**src/rtl/ctrl_pkg.sv**
```systemverilog
// ctrl_pkg: shared constants and control-bundle types for the RV32I
// 3-stage pipeline controller (IF/D, EX, MEM/WB).
//   opcode_e     : instruction opcode keyed on inst[6:2]
//   ALU_* / WB_* / SSEL_* / LD_* : ALUSel, WBSel, SSel and LdSel codes
//   ctrl_t       : decoded control bundle carried from IF/D into EX
//   wb_t         : slice of the bundle still needed in WB
//   CTRL_BUBBLE / WB_BUBBLE : bundle values for a bubble
package ctrl_pkg;

    typedef enum logic [4:0] {
        OP_LOAD   = 5'd0,
        OP_IMM    = 5'd4,
        OP_AUIPC  = 5'd5,
        OP_STORE  = 5'd8,
        OP_REG    = 5'd12,
        OP_LUI    = 5'd13,
        OP_BRANCH = 5'd24,
        OP_JALR   = 5'd25,
        OP_JAL    = 5'd27
    } opcode_e;

    localparam logic [3:0] ALU_ADD    = 4'd0;
    localparam logic [3:0] ALU_PASS_B = 4'd15;

    localparam logic [1:0] WB_MEM = 2'd0;
    localparam logic [1:0] WB_ALU = 2'd1;
    localparam logic [1:0] WB_PC4 = 2'd2;

    localparam logic [1:0] SSEL_NONE = 2'd3;
    localparam logic [2:0] LD_WORD   = 3'd2;

    typedef struct packed {
        logic [3:0] alu_sel;
        logic       a_sel;
        logic       b_sel;
        logic       mem_rw;
        logic [1:0] s_sel;
        logic       br_un;
        logic       is_branch;
        logic       is_jump;
        logic [2:0] funct3;
        logic [1:0] wb_sel;
        logic       reg_wr_en;
        logic [2:0] ld_sel;
        logic       use_rs1;
        logic       use_rs2;
        logic [4:0] rs1;
        logic [4:0] rs2;
        logic [4:0] rd;
    } ctrl_t;

    typedef struct packed {
        logic [1:0] wb_sel;
        logic       reg_wr_en;
        logic [2:0] ld_sel;
        logic [4:0] rd;
    } wb_t;

    localparam ctrl_t CTRL_BUBBLE = '{
        alu_sel:   ALU_ADD,
        a_sel:     1'b0,
        b_sel:     1'b0,
        mem_rw:    1'b0,
        s_sel:     SSEL_NONE,
        br_un:     1'b0,
        is_branch: 1'b0,
        is_jump:   1'b0,
        funct3:    3'd0,
        wb_sel:    WB_MEM,
        reg_wr_en: 1'b0,
        ld_sel:    LD_WORD,
        use_rs1:   1'b0,
        use_rs2:   1'b0,
        rs1:       5'd0,
        rs2:       5'd0,
        rd:        5'd0
    };

    localparam wb_t WB_BUBBLE = '{
        wb_sel:    WB_MEM,
        reg_wr_en: 1'b0,
        ld_sel:    LD_WORD,
        rd:        5'd0
    };

    // funct3[2] picks less-than vs equal; funct3[0] inverts (bne/bge/bgeu).
    function automatic logic branch_taken(input logic [2:0] funct3,
                                          input logic br_eq,
                                          input logic br_lt);
        return (funct3[2] ? br_lt : br_eq) ^ funct3[0];
    endfunction

endpackage

```
**src/rtl/controller_decode.sv**
```systemverilog
// controller_decode: purely combinational RV32I instruction decoder.
//   inst : 32-bit instruction at IF/D
//   ctrl : decoded control bundle (bubble for unsupported opcodes)
// Register-read flags are set only for formats that really read rs1/rs2,
// so immediate bits sitting in the rs fields never look like operands.
module controller_decode
    import ctrl_pkg::*;
(
    input  logic [31:0] inst,
    output ctrl_t       ctrl
);

    logic [2:0] funct3;
    logic       f7b5;
    logic       unused_bits;

    assign funct3      = inst[14:12];
    assign f7b5        = inst[30];
    assign unused_bits = ^{inst[31], inst[29:25], inst[1:0]};

    always_comb begin
        ctrl        = CTRL_BUBBLE;
        ctrl.rd     = inst[11:7];
        ctrl.rs1    = inst[19:15];
        ctrl.rs2    = inst[24:20];
        ctrl.funct3 = funct3;
        case (inst[6:2])
            OP_REG: begin
                ctrl.alu_sel   = {f7b5, funct3};
                ctrl.wb_sel    = WB_ALU;
                ctrl.reg_wr_en = 1'b1;
                ctrl.use_rs1   = 1'b1;
                ctrl.use_rs2   = 1'b1;
            end
            OP_IMM: begin
                // Only the shift-right pair uses funct7[5] (srli/srai).
                ctrl.alu_sel   = {(funct3 == 3'd5) & f7b5, funct3};
                ctrl.b_sel     = 1'b1;
                ctrl.wb_sel    = WB_ALU;
                ctrl.reg_wr_en = 1'b1;
                ctrl.use_rs1   = 1'b1;
            end
            OP_LOAD: begin
                ctrl.b_sel     = 1'b1;
                ctrl.mem_rw    = 1'b1;
                ctrl.wb_sel    = WB_MEM;
                ctrl.reg_wr_en = 1'b1;
                ctrl.ld_sel    = funct3;
                ctrl.use_rs1   = 1'b1;
            end
            OP_STORE: begin
                ctrl.b_sel   = 1'b1;
                ctrl.mem_rw  = 1'b1;
                ctrl.s_sel   = funct3[1:0];
                ctrl.use_rs1 = 1'b1;
                ctrl.use_rs2 = 1'b1;
            end
            OP_BRANCH: begin
                ctrl.a_sel     = 1'b1;
                ctrl.b_sel     = 1'b1;
                ctrl.br_un     = funct3[1];
                ctrl.is_branch = 1'b1;
                ctrl.use_rs1   = 1'b1;
                ctrl.use_rs2   = 1'b1;
            end
            OP_JAL: begin
                ctrl.a_sel     = 1'b1;
                ctrl.b_sel     = 1'b1;
                ctrl.is_jump   = 1'b1;
                ctrl.wb_sel    = WB_PC4;
                ctrl.reg_wr_en = 1'b1;
            end
            OP_JALR: begin
                ctrl.b_sel     = 1'b1;
                ctrl.is_jump   = 1'b1;
                ctrl.wb_sel    = WB_PC4;
                ctrl.reg_wr_en = 1'b1;
                ctrl.use_rs1   = 1'b1;
            end
            OP_LUI: begin
                ctrl.alu_sel   = ALU_PASS_B;
                ctrl.b_sel     = 1'b1;
                ctrl.wb_sel    = WB_ALU;
                ctrl.reg_wr_en = 1'b1;
            end
            OP_AUIPC: begin
                ctrl.a_sel     = 1'b1;
                ctrl.b_sel     = 1'b1;
                ctrl.wb_sel    = WB_ALU;
                ctrl.reg_wr_en = 1'b1;
            end
            default: ctrl = CTRL_BUBBLE;
        endcase
    end

endmodule

```
**src/rtl/controller.sv**
```systemverilog
// controller: control unit for the 3-stage RV32I pipeline (IF/D, EX, MEM/WB).
// Ports:
//   clk, rst            : clock, asynchronous active-low reset
//   inst                : instruction in IF/D
//   BrEq, BrLt          : comparator flags for the EX instruction
//   FA_1, FB_1          : IF/D register-read bypass from WB
//   FA_2, FB_2          : EX operand bypass from WB
//   PCSel, InstSel      : next-PC select, IF/D NOP insertion
//   BrUn, ASel, BSel, ALUSel, MemRW, SSel : EX controls
//   WBSel, RegWrEn, LdSel                 : WB controls
// Build option: define CTRL_FORWARD_EN to enable forwarding selects;
// otherwise FA_1/FB_1/FA_2/FB_2 are tied low.
module controller
    import ctrl_pkg::*;
(
    input  logic        clk,
    input  logic        rst,
    input  logic [31:0] inst,
    input  logic        BrEq,
    input  logic        BrLt,
    output logic        FA_1,
    output logic        FB_1,
    output logic        FA_2,
    output logic        FB_2,
    output logic        PCSel,
    output logic        InstSel,
    output logic        BrUn,
    output logic        ASel,
    output logic        BSel,
    output logic [3:0]  ALUSel,
    output logic        MemRW,
    output logic [1:0]  SSel,
    output logic [1:0]  WBSel,
    output logic        RegWrEn,
    output logic [2:0]  LdSel
);

    ctrl_t dec_ctrl;
    ctrl_t id_ctrl;
    ctrl_t ex_ctrl;
    wb_t   wb_ctrl;
    logic  started;

    controller_decode u_decode (
        .inst (inst),
        .ctrl (dec_ctrl)
    );

    // Instruction memory output is not valid until one edge after reset release.
    always_ff @(posedge clk or negedge rst) begin
        if (!rst) started <= 1'b0;
        else      started <= 1'b1;
    end

    assign InstSel = ~started;

    always_comb begin
        id_ctrl = dec_ctrl;
        if (InstSel) id_ctrl = CTRL_BUBBLE;
    end

    always_ff @(posedge clk or negedge rst) begin
        if (!rst) begin
            ex_ctrl <= CTRL_BUBBLE;
            wb_ctrl <= WB_BUBBLE;
        end else begin
            ex_ctrl           <= id_ctrl;
            wb_ctrl.wb_sel    <= ex_ctrl.wb_sel;
            wb_ctrl.reg_wr_en <= ex_ctrl.reg_wr_en;
            wb_ctrl.ld_sel    <= ex_ctrl.ld_sel;
            wb_ctrl.rd        <= ex_ctrl.rd;
        end
    end

    assign BrUn    = ex_ctrl.br_un;
    assign ASel    = ex_ctrl.a_sel;
    assign BSel    = ex_ctrl.b_sel;
    assign ALUSel  = ex_ctrl.alu_sel;
    assign MemRW   = ex_ctrl.mem_rw;
    assign SSel    = ex_ctrl.s_sel;
    assign PCSel   = ex_ctrl.is_jump |
                     (ex_ctrl.is_branch & branch_taken(ex_ctrl.funct3, BrEq, BrLt));

    assign WBSel   = wb_ctrl.wb_sel;
    assign RegWrEn = wb_ctrl.reg_wr_en;
    assign LdSel   = wb_ctrl.ld_sel;

`ifdef CTRL_FORWARD_EN
    logic wb_writes;
    assign wb_writes = wb_ctrl.reg_wr_en & (wb_ctrl.rd != 5'd0);
    assign FA_1 = wb_writes & id_ctrl.use_rs1 & (id_ctrl.rs1 == wb_ctrl.rd);
    assign FB_1 = wb_writes & id_ctrl.use_rs2 & (id_ctrl.rs2 == wb_ctrl.rd);
    assign FA_2 = wb_writes & ex_ctrl.use_rs1 & (ex_ctrl.rs1 == wb_ctrl.rd);
    assign FB_2 = wb_writes & ex_ctrl.use_rs2 & (ex_ctrl.rs2 == wb_ctrl.rd);
`else
    logic unused_fwd;
    assign unused_fwd = ^{ex_ctrl.use_rs1, ex_ctrl.use_rs2, ex_ctrl.rs1,
                          ex_ctrl.rs2, wb_ctrl.rd};
    assign FA_1 = 1'b0;
    assign FB_1 = 1'b0;
    assign FA_2 = 1'b0;
    assign FB_2 = 1'b0;
`endif

endmodule

```
**config.mk**
```make
export PLATFORM = asap7
export DESIGN_NAME = controller
export DESIGN_NICKNAME = d
export VERILOG_FILES = /design/src/rtl/ctrl_pkg.sv /design/src/rtl/controller_decode.sv /design/src/rtl/controller.sv
export SDC_FILE = /design/constraint.sdc
export NUM_CORES = 1
export LEC_CHECK = 0
export ABC_AREA = 1
export BUFFER_PORTS_ARGS = -buffer_cell BUFx2_ASAP7_75t_R
export CORE_UTILIZATION = 50
export CORNER = BC
export CTS_BUF_LIST = BUFx4_ASAP7_75t_R BUFx8_ASAP7_75t_R BUFx16f_ASAP7_75t_R
export CTS_CLUSTER_DIAMETER = 20
export DETAILED_ROUTE_END_ITERATION = 8
export HOLD_SLACK_MARGIN = 2.0
export PLACE_DENSITY = 0.78
export SLEW_MARGIN = 10
export SYNTH_ARGS = -nofsm -noshare
export SYNTH_HDL_FRONTEND = slang
export SYNTH_HIERARCHICAL = 1
export SYNTH_MINIMUM_KEEP_SIZE = 0
export SYNTH_SLANG_ARGS = --single-unit
```
**constraint.sdc**
```tcl
# times in ps, capacitances in fF
create_clock -name clk -period 161 [get_ports clk]
set_input_delay 8.05 -clock clk [delete_from_list [all_inputs] [get_ports clk]]
set_output_delay 8.05 -clock clk [all_outputs]
set_load 0.5 [all_outputs]
```
# ---- After elaboration in Yosys (flattened, before gate mapping)
# Index checks and enable logic that the tools add are counted.
dict set report totals {
  reg_bits 28
  wordCells 54
}
dict set report op_classes {
  muxes 15
  n_reduce_logical 9
  eq_ne 9
  bitwise_logic 5
}
# op n
set ops {}
lappend ops {{$mux 38} 1}
lappend ops {{$eq 5x4->1 const B} 3}
lappend ops {{$eq 5x5->1 const B} 3}
lappend ops {{$mux 15} 1}
lappend ops {{$pmux 4 s3} 1}
lappend ops {{$eq 5x3->1 const B} 2}
lappend ops {{$pmux 3 s3} 1}
lappend ops {{$reduce_or 9->1} 1}
lappend ops {{$reduce_or 8->1} 1}
lappend ops {{$mux 1} 7}
lappend ops {{$mux 3} 2}
lappend ops {{$reduce_or 3->1} 2}
lappend ops {{$reduce_or 6->1} 1}
lappend ops {{$logic_not 5->1} 1}
lappend ops {{$mux 2} 2}
lappend ops {{$reduce_or 2->1} 2}
lappend ops {{$reduce_or 4->1} 1}
lappend ops {{$eq 3x3->1 const B} 1}
lappend ops {{$and 1x1->1} 2}
lappend ops {{$not 1->1} 1}
lappend ops {{$or 1x1->1} 1}
lappend ops {{$xor 1x1->1} 1}

# ---- Longest topological paths before layout
# Gate-level depths: netlist of the first run.
dict set report logic_depth {
  depth_word 4
  depth_mapped 8
}

# ---- Hierarchy
# Netlist of the first run, hierarchy kept.
# module area_each_um2 instances seq_area_each_um2 cells_each
set modules_own_cells {}
lappend modules_own_cells {controller 14.770 1 10.235 94}
lappend modules_own_cells {controller_decode 9.200 1 0.000 102}

# ---- Least setup slack after synthesis of the first run
# OpenSTA, ideal clock, no wires.
dict set report synth_timing {
  kind {input to register}
  from {in inst[6]}
  to {reg ex_ctrl[23] in the netlist's numbering}
  setup_time_ps 14.6
  arrival_ps 128.5
  setup_slack_ps 17.9
  path_stages 7
  path_buffers 2
  path_cell_list {BUFx3 -> INVx4 -> NOR2x2 -> OAI21x1 -> BUFx6f -> AOI21x1 -> AND2x2}
}
# item line
set synth_lines {}
lappend synth_lines {{from (decl)} controller.sv:18} ;# input logic [31:0] inst,
lappend synth_lines {{to (signal assigned)} controller.sv:67} ;# ex_ctrl <= id_ctrl;
lappend synth_lines {{to (decl)} controller.sv:40} ;# ctrl_t ex_ctrl;

# ---- Worst setup path after layout of the first run
dict set report layout_timing {
  from {reg ex_ctrl[25] in the netlist's numbering}
  to {out PCSel}
}
dict set report layout_between {
  elab_chain_cells 4
}
# item line
set layout_rtl {}
lappend layout_rtl {{$mux 1} ctrl_pkg.sv:90} ;# return (funct3[2] ? br_lt : br_eq) ^ funct3[0];
lappend layout_rtl {{$xor 1x1->1} ctrl_pkg.sv:90}
lappend layout_rtl {{$and 1x1->1} controller.sv:82} ;# (ex_ctrl.is_branch & branch_taken(ex_ctrl.funct3, BrEq, BrLt));
lappend layout_rtl {{$or 1x1->1} controller.sv:81} ;# assign PCSel = ex_ctrl.is_jump |
lappend layout_rtl {{to (decl)} controller.sv:25} ;# output logic PCSel,
# Every way passes these cells.

==> run summary, run 1 <==
==========================================================================
Power share of the clock group                                       0.351
Total Die Area                                                   72.6 um^2
DRT iter0 DRCs                                                          15
Outcome                                                       finished clean
NumNets Final                                                          258
HPWL reported at the end of detailed placement                      236 um
Clock root cell                                                      BUFx4
Share of post-route cells with drive strength above 1                0.330
Final Slew Violations                                                    0
Sw Share                                                             0.328
IO buf count                                                            30
Pin count of the biggest net entering global routing                    24
Final Power                                                       0.370 mW
Number of nets with antenna violations after routing                     0
Worst-case clock skew                                              1.89 ps
Arrival time at the worst endpoint                                  149 ps
Worst supply voltage drop on vdd                                   5.71 mV
Max Fanout on Critical Path                                              2
Relative contribution of combinational cells to total power          0.202
Die Span Y                                                         8.52 um
M2 routed wirelength after detailed routing                          97 um
Leak Pwr                                                           11.9 nW
Warning count from the yosys run                                        33
Number of standard cells after synthesis                               163
Final design utilization                                             0.643
Critical setup path kind                                        reg -> out
Switching pwr                                                     0.121 mW
Core ar.                                                         40.2 um^2
Most frequent cells in the layout                             BUFx2, INVx1, TIEHIx1, DFFASRHQNx1, AND2x2
Average vias per placed instance                                      4.76
Power Density                                                 14,300 nW/um^2
Crit path time final                                                157 ps
Nature of the critical path endpoint                            output pin
Remaining max-slew budget at the tightest pin                        0.770
Final Hold Viols                                                         0
Ordered list of cells on the worst path                       INVx1 > NAND2x1 > NAND2x1 > OAI21x1 > OAI21x1 > BUFx3
Amount of wire on M3 after detailed routing                         141 um
Global router's overall resource usage                              0.0558
Routability cong.                                                    0.458
Residual DRC                                                             0
Total wire length after detailed routing                            290 um
Wire length of the first global-routing pass                        505 um
Required time reported for the critical path endpoint               153 ps
Fill cell count                                                        218
Sinks on Clock Net                                                      27
Avg Inst Size Synth                                             0.130 um^2
Wire length per cell                                               1.09 um
Internal power summed over all cells                              0.249 mW
Clock slew at reported path FFs                                      20 ps
Unrepaired setup endpoints after global routing                       true
Netlist Area Pre-Place                                           21.2 um^2
Remaining global-route overflow                                          0
Iteration count of the initial detailed-routing pass                     3
Count of antenna diodes in the layout                                    0
Number of buffers created by CTS                                         3
Power share of the sequential group                                  0.447
Min-delay worst type                                             in -> reg
Top Ports                                                               58
Number of setup buffers added after CTS                                  0
Via count                                                            1,272
Number of max-cap violations                                             0
Achievable Freq                                                   6370 MHz
Tightest Pin Transition                                            73.7 ps
CP max-delay cell                                              DFFASRHQNx1
Final worst-path cycle share                                         0.975
Effective utilization at floorplan                                   0.528
CTS tree                                                             built
Number of H-tree branching levels                                        1
Largest buffer count on any clock path                                   2
Width of the chip                                                  8.52 um
Routed wire length on M4                                             34 um
Number of global-route vias before repair                            1,211
Maximum single-stage delay on the critical path                      46 ps
Commonest non-fill, non-tap cell in the layout                       BUFx2
Clock Latency Late Sink                                              40 ps
Standard-cell row count                                                 23
Kind of start point of the critical path                          register
Final setup violation count                                              0
Syn-to-layout area delta                                             21.8%
==========================================================================
## registers in the layout, indices dropped and copies added (netlist names)
register  count
WBSel         2
ex_ctrl      10
SSel          2
BrUn          1
started       1
BSel          1
MemRW         1
ALUSel        4
LdSel         3
RegWrEn       1
ASel          1
## metrics by stage
stage | instance area (um^2) | std cells | hold WS, ps | setup slack [ps] | TNS, ps
after detailed placement | 24.7 | 252 | 24.2 | 24.5 | 0
after floorplan | 22.6 | 193 | -17.7 | 30.9 | 0
after global placement | 24.7 | 252 | 23.2 | 24.7 | 0
final | 25.9 | 267 | 4.43 | 3.98 | 0
after global routing | 25.9 | 267 | 5.68 | -1.82 | -1.82
after CTS | 25.9 | 267 | 4.68 | 3.16 | 0
## metal layers
layer	GRT usage	vias up	share of wire
M1	-	543	-
M2	0.122	643	0.33
M3	0.109	71	0.49
M4	0.0167	15	0.12
M5	0.0275	0	0.055
M6	0	0	0
M7	0	-	0
## final cells by class
class / instances / area (um^2) / share of cell area
tie: 32 / 1.40 / 0.0541
multi-input combinational: 75 / 7.45 / 0.288
inverter: 42 / 2.04 / 0.0789
clock buffer: 4 / 0.408 / 0.0158
tap: 46 / 1.34 / 0.0518
timing repair buffer: 41 / 3.00 / 0.116
sequential: 27 / 10.2 / 0.395
## critical path: cells and delay by family (launching register included)
kind                   cells  cell delay (ps)
and+or+nand+nor            2               21
AOI/OAI and AO/OA          2               18
DFF                        1               46
buffers and inverters      2               24
## worst paths after layout
check	from	end	slack (ps)	cells after the start
worst max-delay path	ex_ctrl[25]	PCSel	4	6
worst max register to register	started	ex_ctrl[21]	50	2
worst min register to register	ex_ctrl[21]	WBSel[0]	29	1
max in group asynchronous	rst	ex_ctrl[22]	121	5
worst min-delay path	inst[6]	BrUn	4	3
min in group asynchronous	rst	SSel[1]	8	5
## what timing repair did
item                       4_1_cts  5_1_grt
hold buffers                    11        0
setup endpoints to repair        0        1
hold endpoints to repair        37        0
resized for setup                0        1
## power groups by stage
stage / combinational [mW] / clock, mW / sequential (mW)
finish: 0.0747 / 0.130 / 0.165
global route: 0.0793 / 0.139 / 0.165
CTS: 0.0746 / 0.132 / 0.165
detailed placement: 0.0687 / 0 / 0.170
global placement: 0.0682 / 0 / 0.170
floorplan: 0.0547 / 0 / 0.170
Note: power is estimated with default switching activity, not from simulation.
==> run 2: changes to the inputs <==
--- a/config.mk
+++ b/config.mk
@@ -7,13 +7,13 @@
 export LEC_CHECK = 0
 export ABC_AREA = 1
 export BUFFER_PORTS_ARGS = -buffer_cell BUFx2_ASAP7_75t_R
-export CORE_UTILIZATION = 50
+export CORE_UTILIZATION = 52
 export CORNER = BC
-export CTS_BUF_LIST = BUFx4_ASAP7_75t_R BUFx8_ASAP7_75t_R BUFx16f_ASAP7_75t_R
+export CTS_BUF_LIST = BUFx8_ASAP7_75t_R BUFx16f_ASAP7_75t_R
 export CTS_CLUSTER_DIAMETER = 20
 export DETAILED_ROUTE_END_ITERATION = 8
 export HOLD_SLACK_MARGIN = 2.0
-export PLACE_DENSITY = 0.78
+export PLACE_DENSITY = 0.8
 export SLEW_MARGIN = 10
 export SYNTH_ARGS = -nofsm -noshare
 export SYNTH_HDL_FRONTEND = slang
==> run 2 against run 1 <==
Design area is 0.85% lower. First-iteration DRC count increased by 150%. Die area fell by 3.0%. Final cell count is 1.9% lower. Register-to-register slack about the same. Non-clock buffer count is 5 lower. Setup slack gained 7.4 ps.
==> run summary, run 2 (same netlist as run 1, synthesis figures left out) <==
==================================================================================
Outcome                                                               finished clean
Power share of the clock group                                               0.401   +0.050
Resized cells post-CTS                                                           0   unchanged
Routability cong.                                                            0.460   +0.33%
Crit path time final                                                        150 ps   -7.41 ps
Final setup violation count                                                      0   unchanged
Core ar.                                                                 39.2 um^2   -2.5%
Flop-to-flop setup slack                                                     50 ps   about the same
Unrepaired setup endpoints after global routing                              false
Effective utilization at floorplan                                           0.541   +0.0135
Critical setup path kind                                                reg -> out
Remaining max-slew budget at the tightest pin                                0.767   -0.00223
Largest buffer count on any clock path                                           2   unchanged
Amount of wire on M3 after detailed routing                                 134 um   -5.0%
Arrival time at the worst endpoint                                          142 ps   -7 ps
Worst hold slack across all endpoints                                      3.00 ps   -1.43 ps
Ordered list of cells on the worst path                               INVx1 > NAND2x1 > NAND2x1 > OAI21x1 > OAI21x1 > BUFx2
Most frequent cells in the layout                                     INVx1, BUFx2, TIEHIx1, DFFASRHQNx1, AND2x2
Max Fanout on Critical Path                                                      2   unchanged
Min-delay worst type                                                     in -> reg
IO buf count                                                                    30   unchanged
Final Hold Viols                                                                 0   unchanged
Maximum single-stage delay on the critical path                              45 ps   -2 ps
Worst r2r dst                                                          ex_ctrl[27]
Internal power summed over all cells                                      0.274 mW   +10%
Sw Share                                                                     0.310   -0.0177
Number of max-cap violations                                                     0   unchanged
Clock slew at reported path FFs                                              13 ps   -8 ps
Remaining global-route overflow                                                  0   unchanged
Average vias per placed instance                                              4.73   -0.82%
Wire length of the first global-routing pass                                489 um   -3.2%
Count of antenna diodes in the layout                                            0   unchanged
CTS tree                                                                     built
Syn-to-layout area delta                                                     20.8%
Power share of the sequential group                                          0.419   -0.028
M2 routed wirelength after detailed routing                                 100 um   +3.1%
Routed wire length on M4                                                     30 um   -12%
DRT iter0 DRCs                                                                  37   +22
Worst Hold Endpoint                                                           ASel
Clock Latency Late Sink                                                      34 ps   -6 ps
Top register by number of flip-flops                                       ex_ctrl
Required time reported for the critical path endpoint                       153 ps   about the same
Die Span Y                                                                 8.39 um   -1.5%
Nature of the critical path endpoint                                    output pin
Global router's overall resource usage                                      0.0547   -0.00110
Via count                                                                    1,238   -2.7%
Worst Min Path Start                                                       inst[3]
Aggregate negative setup slack                                                0 ps   unchanged
Width of the chip                                                          8.39 um   -1.5%
Post-Place Worst Slack                                                     24.4 ps   -0.107 ps
Achievable Freq                                                           6680 MHz   +5.0%
Depth of the most critical reg-to-reg path                                       2   unchanged
Iteration count of the initial detailed-routing pass                             3   unchanged
Pin count of the biggest net entering global routing                            24   unchanged
Design area                                                              25.7 um^2   -0.85%
Critical register-to-register path startpoint                              started
Number of setup buffers added after CTS                                          0   unchanged
Power Density                                                         15,500 nW/um^2   +8.4%
Standard-cell row count                                                         23   unchanged
Commonest non-fill, non-tap cell in the layout                               INVx1
Clock root cell                                                              BUFx8
Relative contribution of combinational cells to total power                  0.181   -0.021
Switching pwr                                                             0.123 mW   +1.7%
Final worst slack                                                          11.4 ps   +7.41 ps
Number of global-route vias before repair                                    1,178   -2.7%
Sinks on Clock Net                                                              27   unchanged
CP max-delay cell                                                      DFFASRHQNx1
Worst supply voltage drop on vdd                                           5.89 mV   +3.1%
Number of buffers created by CTS                                                 3   unchanged
Kind of start point of the critical path                                  register
Total wire length after detailed routing                                    283 um   -2.4%
Final worst-path cycle share                                                 0.929   -0.0460
Number of H-tree branching levels                                                1   unchanged
Wire length per cell                                                       1.08 um   -0.55%
NumNets Final                                                                  253   -1.9%
Total Die Area                                                           70.4 um^2   -3.0%
HPWL reported at the end of detailed placement                              228 um   -3.1%
Residual DRC                                                                     0   unchanged
Worst-case clock skew                                                      1.08 ps   -0.809 ps
Share of post-route cells with drive strength above 1                        0.310   -0.0201
Flip-flop count of the largest register, all copies and words added             10   unchanged
Leak Pwr                                                                   11.8 nW   -0.68%
Hold path depth                                                                  4   +1
Post-place instance area                                                 24.7 um^2   unchanged
Number of nets with antenna violations after routing                             0   unchanged
Final Slew Violations                                                            0   unchanged
Top Ports                                                                       58   unchanged
Tightest Pin Transition                                                    74.4 ps   +0.715 ps
==================================================================================
## run 2: cell count changes in the layout (fill, tap and decap cells not counted), sizes merged
cell / delta
BUF: -6
INV: +1
## run 2: through the flow
stage,utilization,power (mW),std cells
floorplan,-,0.225,193
detailed placement,0.628,0.239,252
CTS,0.654,0.399,262
global route,0.654,0.410,262
finish,0.654,0.397,262
global placement,0.628,0.238,252
## run 2: worst max path at each step
stage          slack (ps)  cells after the start        start   endpoint
4_1_cts                11                      6  ex_ctrl[25]      PCSel
2_1_floorplan          31                      6      inst[2]  ALUSel[3]
3_5_place_dp           24                      6      inst[2]  ALUSel[3]
3_3_place_gp           25                      6      inst[2]  ALUSel[3]
5_1_grt                 4                      6  ex_ctrl[25]      PCSel
6_report               11                      6  ex_ctrl[25]      PCSel
## run 2: worst max-delay path, delay by kind of cell, from the launching register on
kind,cells,cell delay (ps)
buffers and inverters,2,23
and+or+nand+nor,2,21
AOI/OAI and AO/OA,2,18
DFF,1,45
## run 2: area by class of cell
type	count	area, um^2
Tap cell	46	1.34
Timing Repair Buffer	36	2.62
Clock inverter	1	0.0437
Inverter	42	2.04
Fill cell	240	13.6
Clock buffer	3	0.525
Multi-Input combinational cell	75	7.45
Sequential cell	27	10.2
Tie cell	32	1.40
## run 2: power groups by stage
stage / registers, mW / logic (mW) / clock network [mW]
final: 0.166 / 0.0717 / 0.159
after global routing: 0.166 / 0.0763 / 0.167
after CTS: 0.166 / 0.0718 / 0.161
after detailed placement: 0.170 / 0.0686 / 0
after global placement: 0.170 / 0.0681 / 0
after floorplan: 0.170 / 0.0547 / 0
## run 2: routing by layer
layer	GRT usage	vias up	part of all wire
M1	-	533	-
M2	0.119	632	0.35
M3	0.103	59	0.47
M4	0.0192	14	0.11
M5	0.0309	0	0.060
M6	0	0	0
M7	0	-	0
## run 2: what timing repair did
action	CTS	global route
hold buffers	6	0
hold endpoints to repair	29	0
endpoints found under the setup margin	0	0
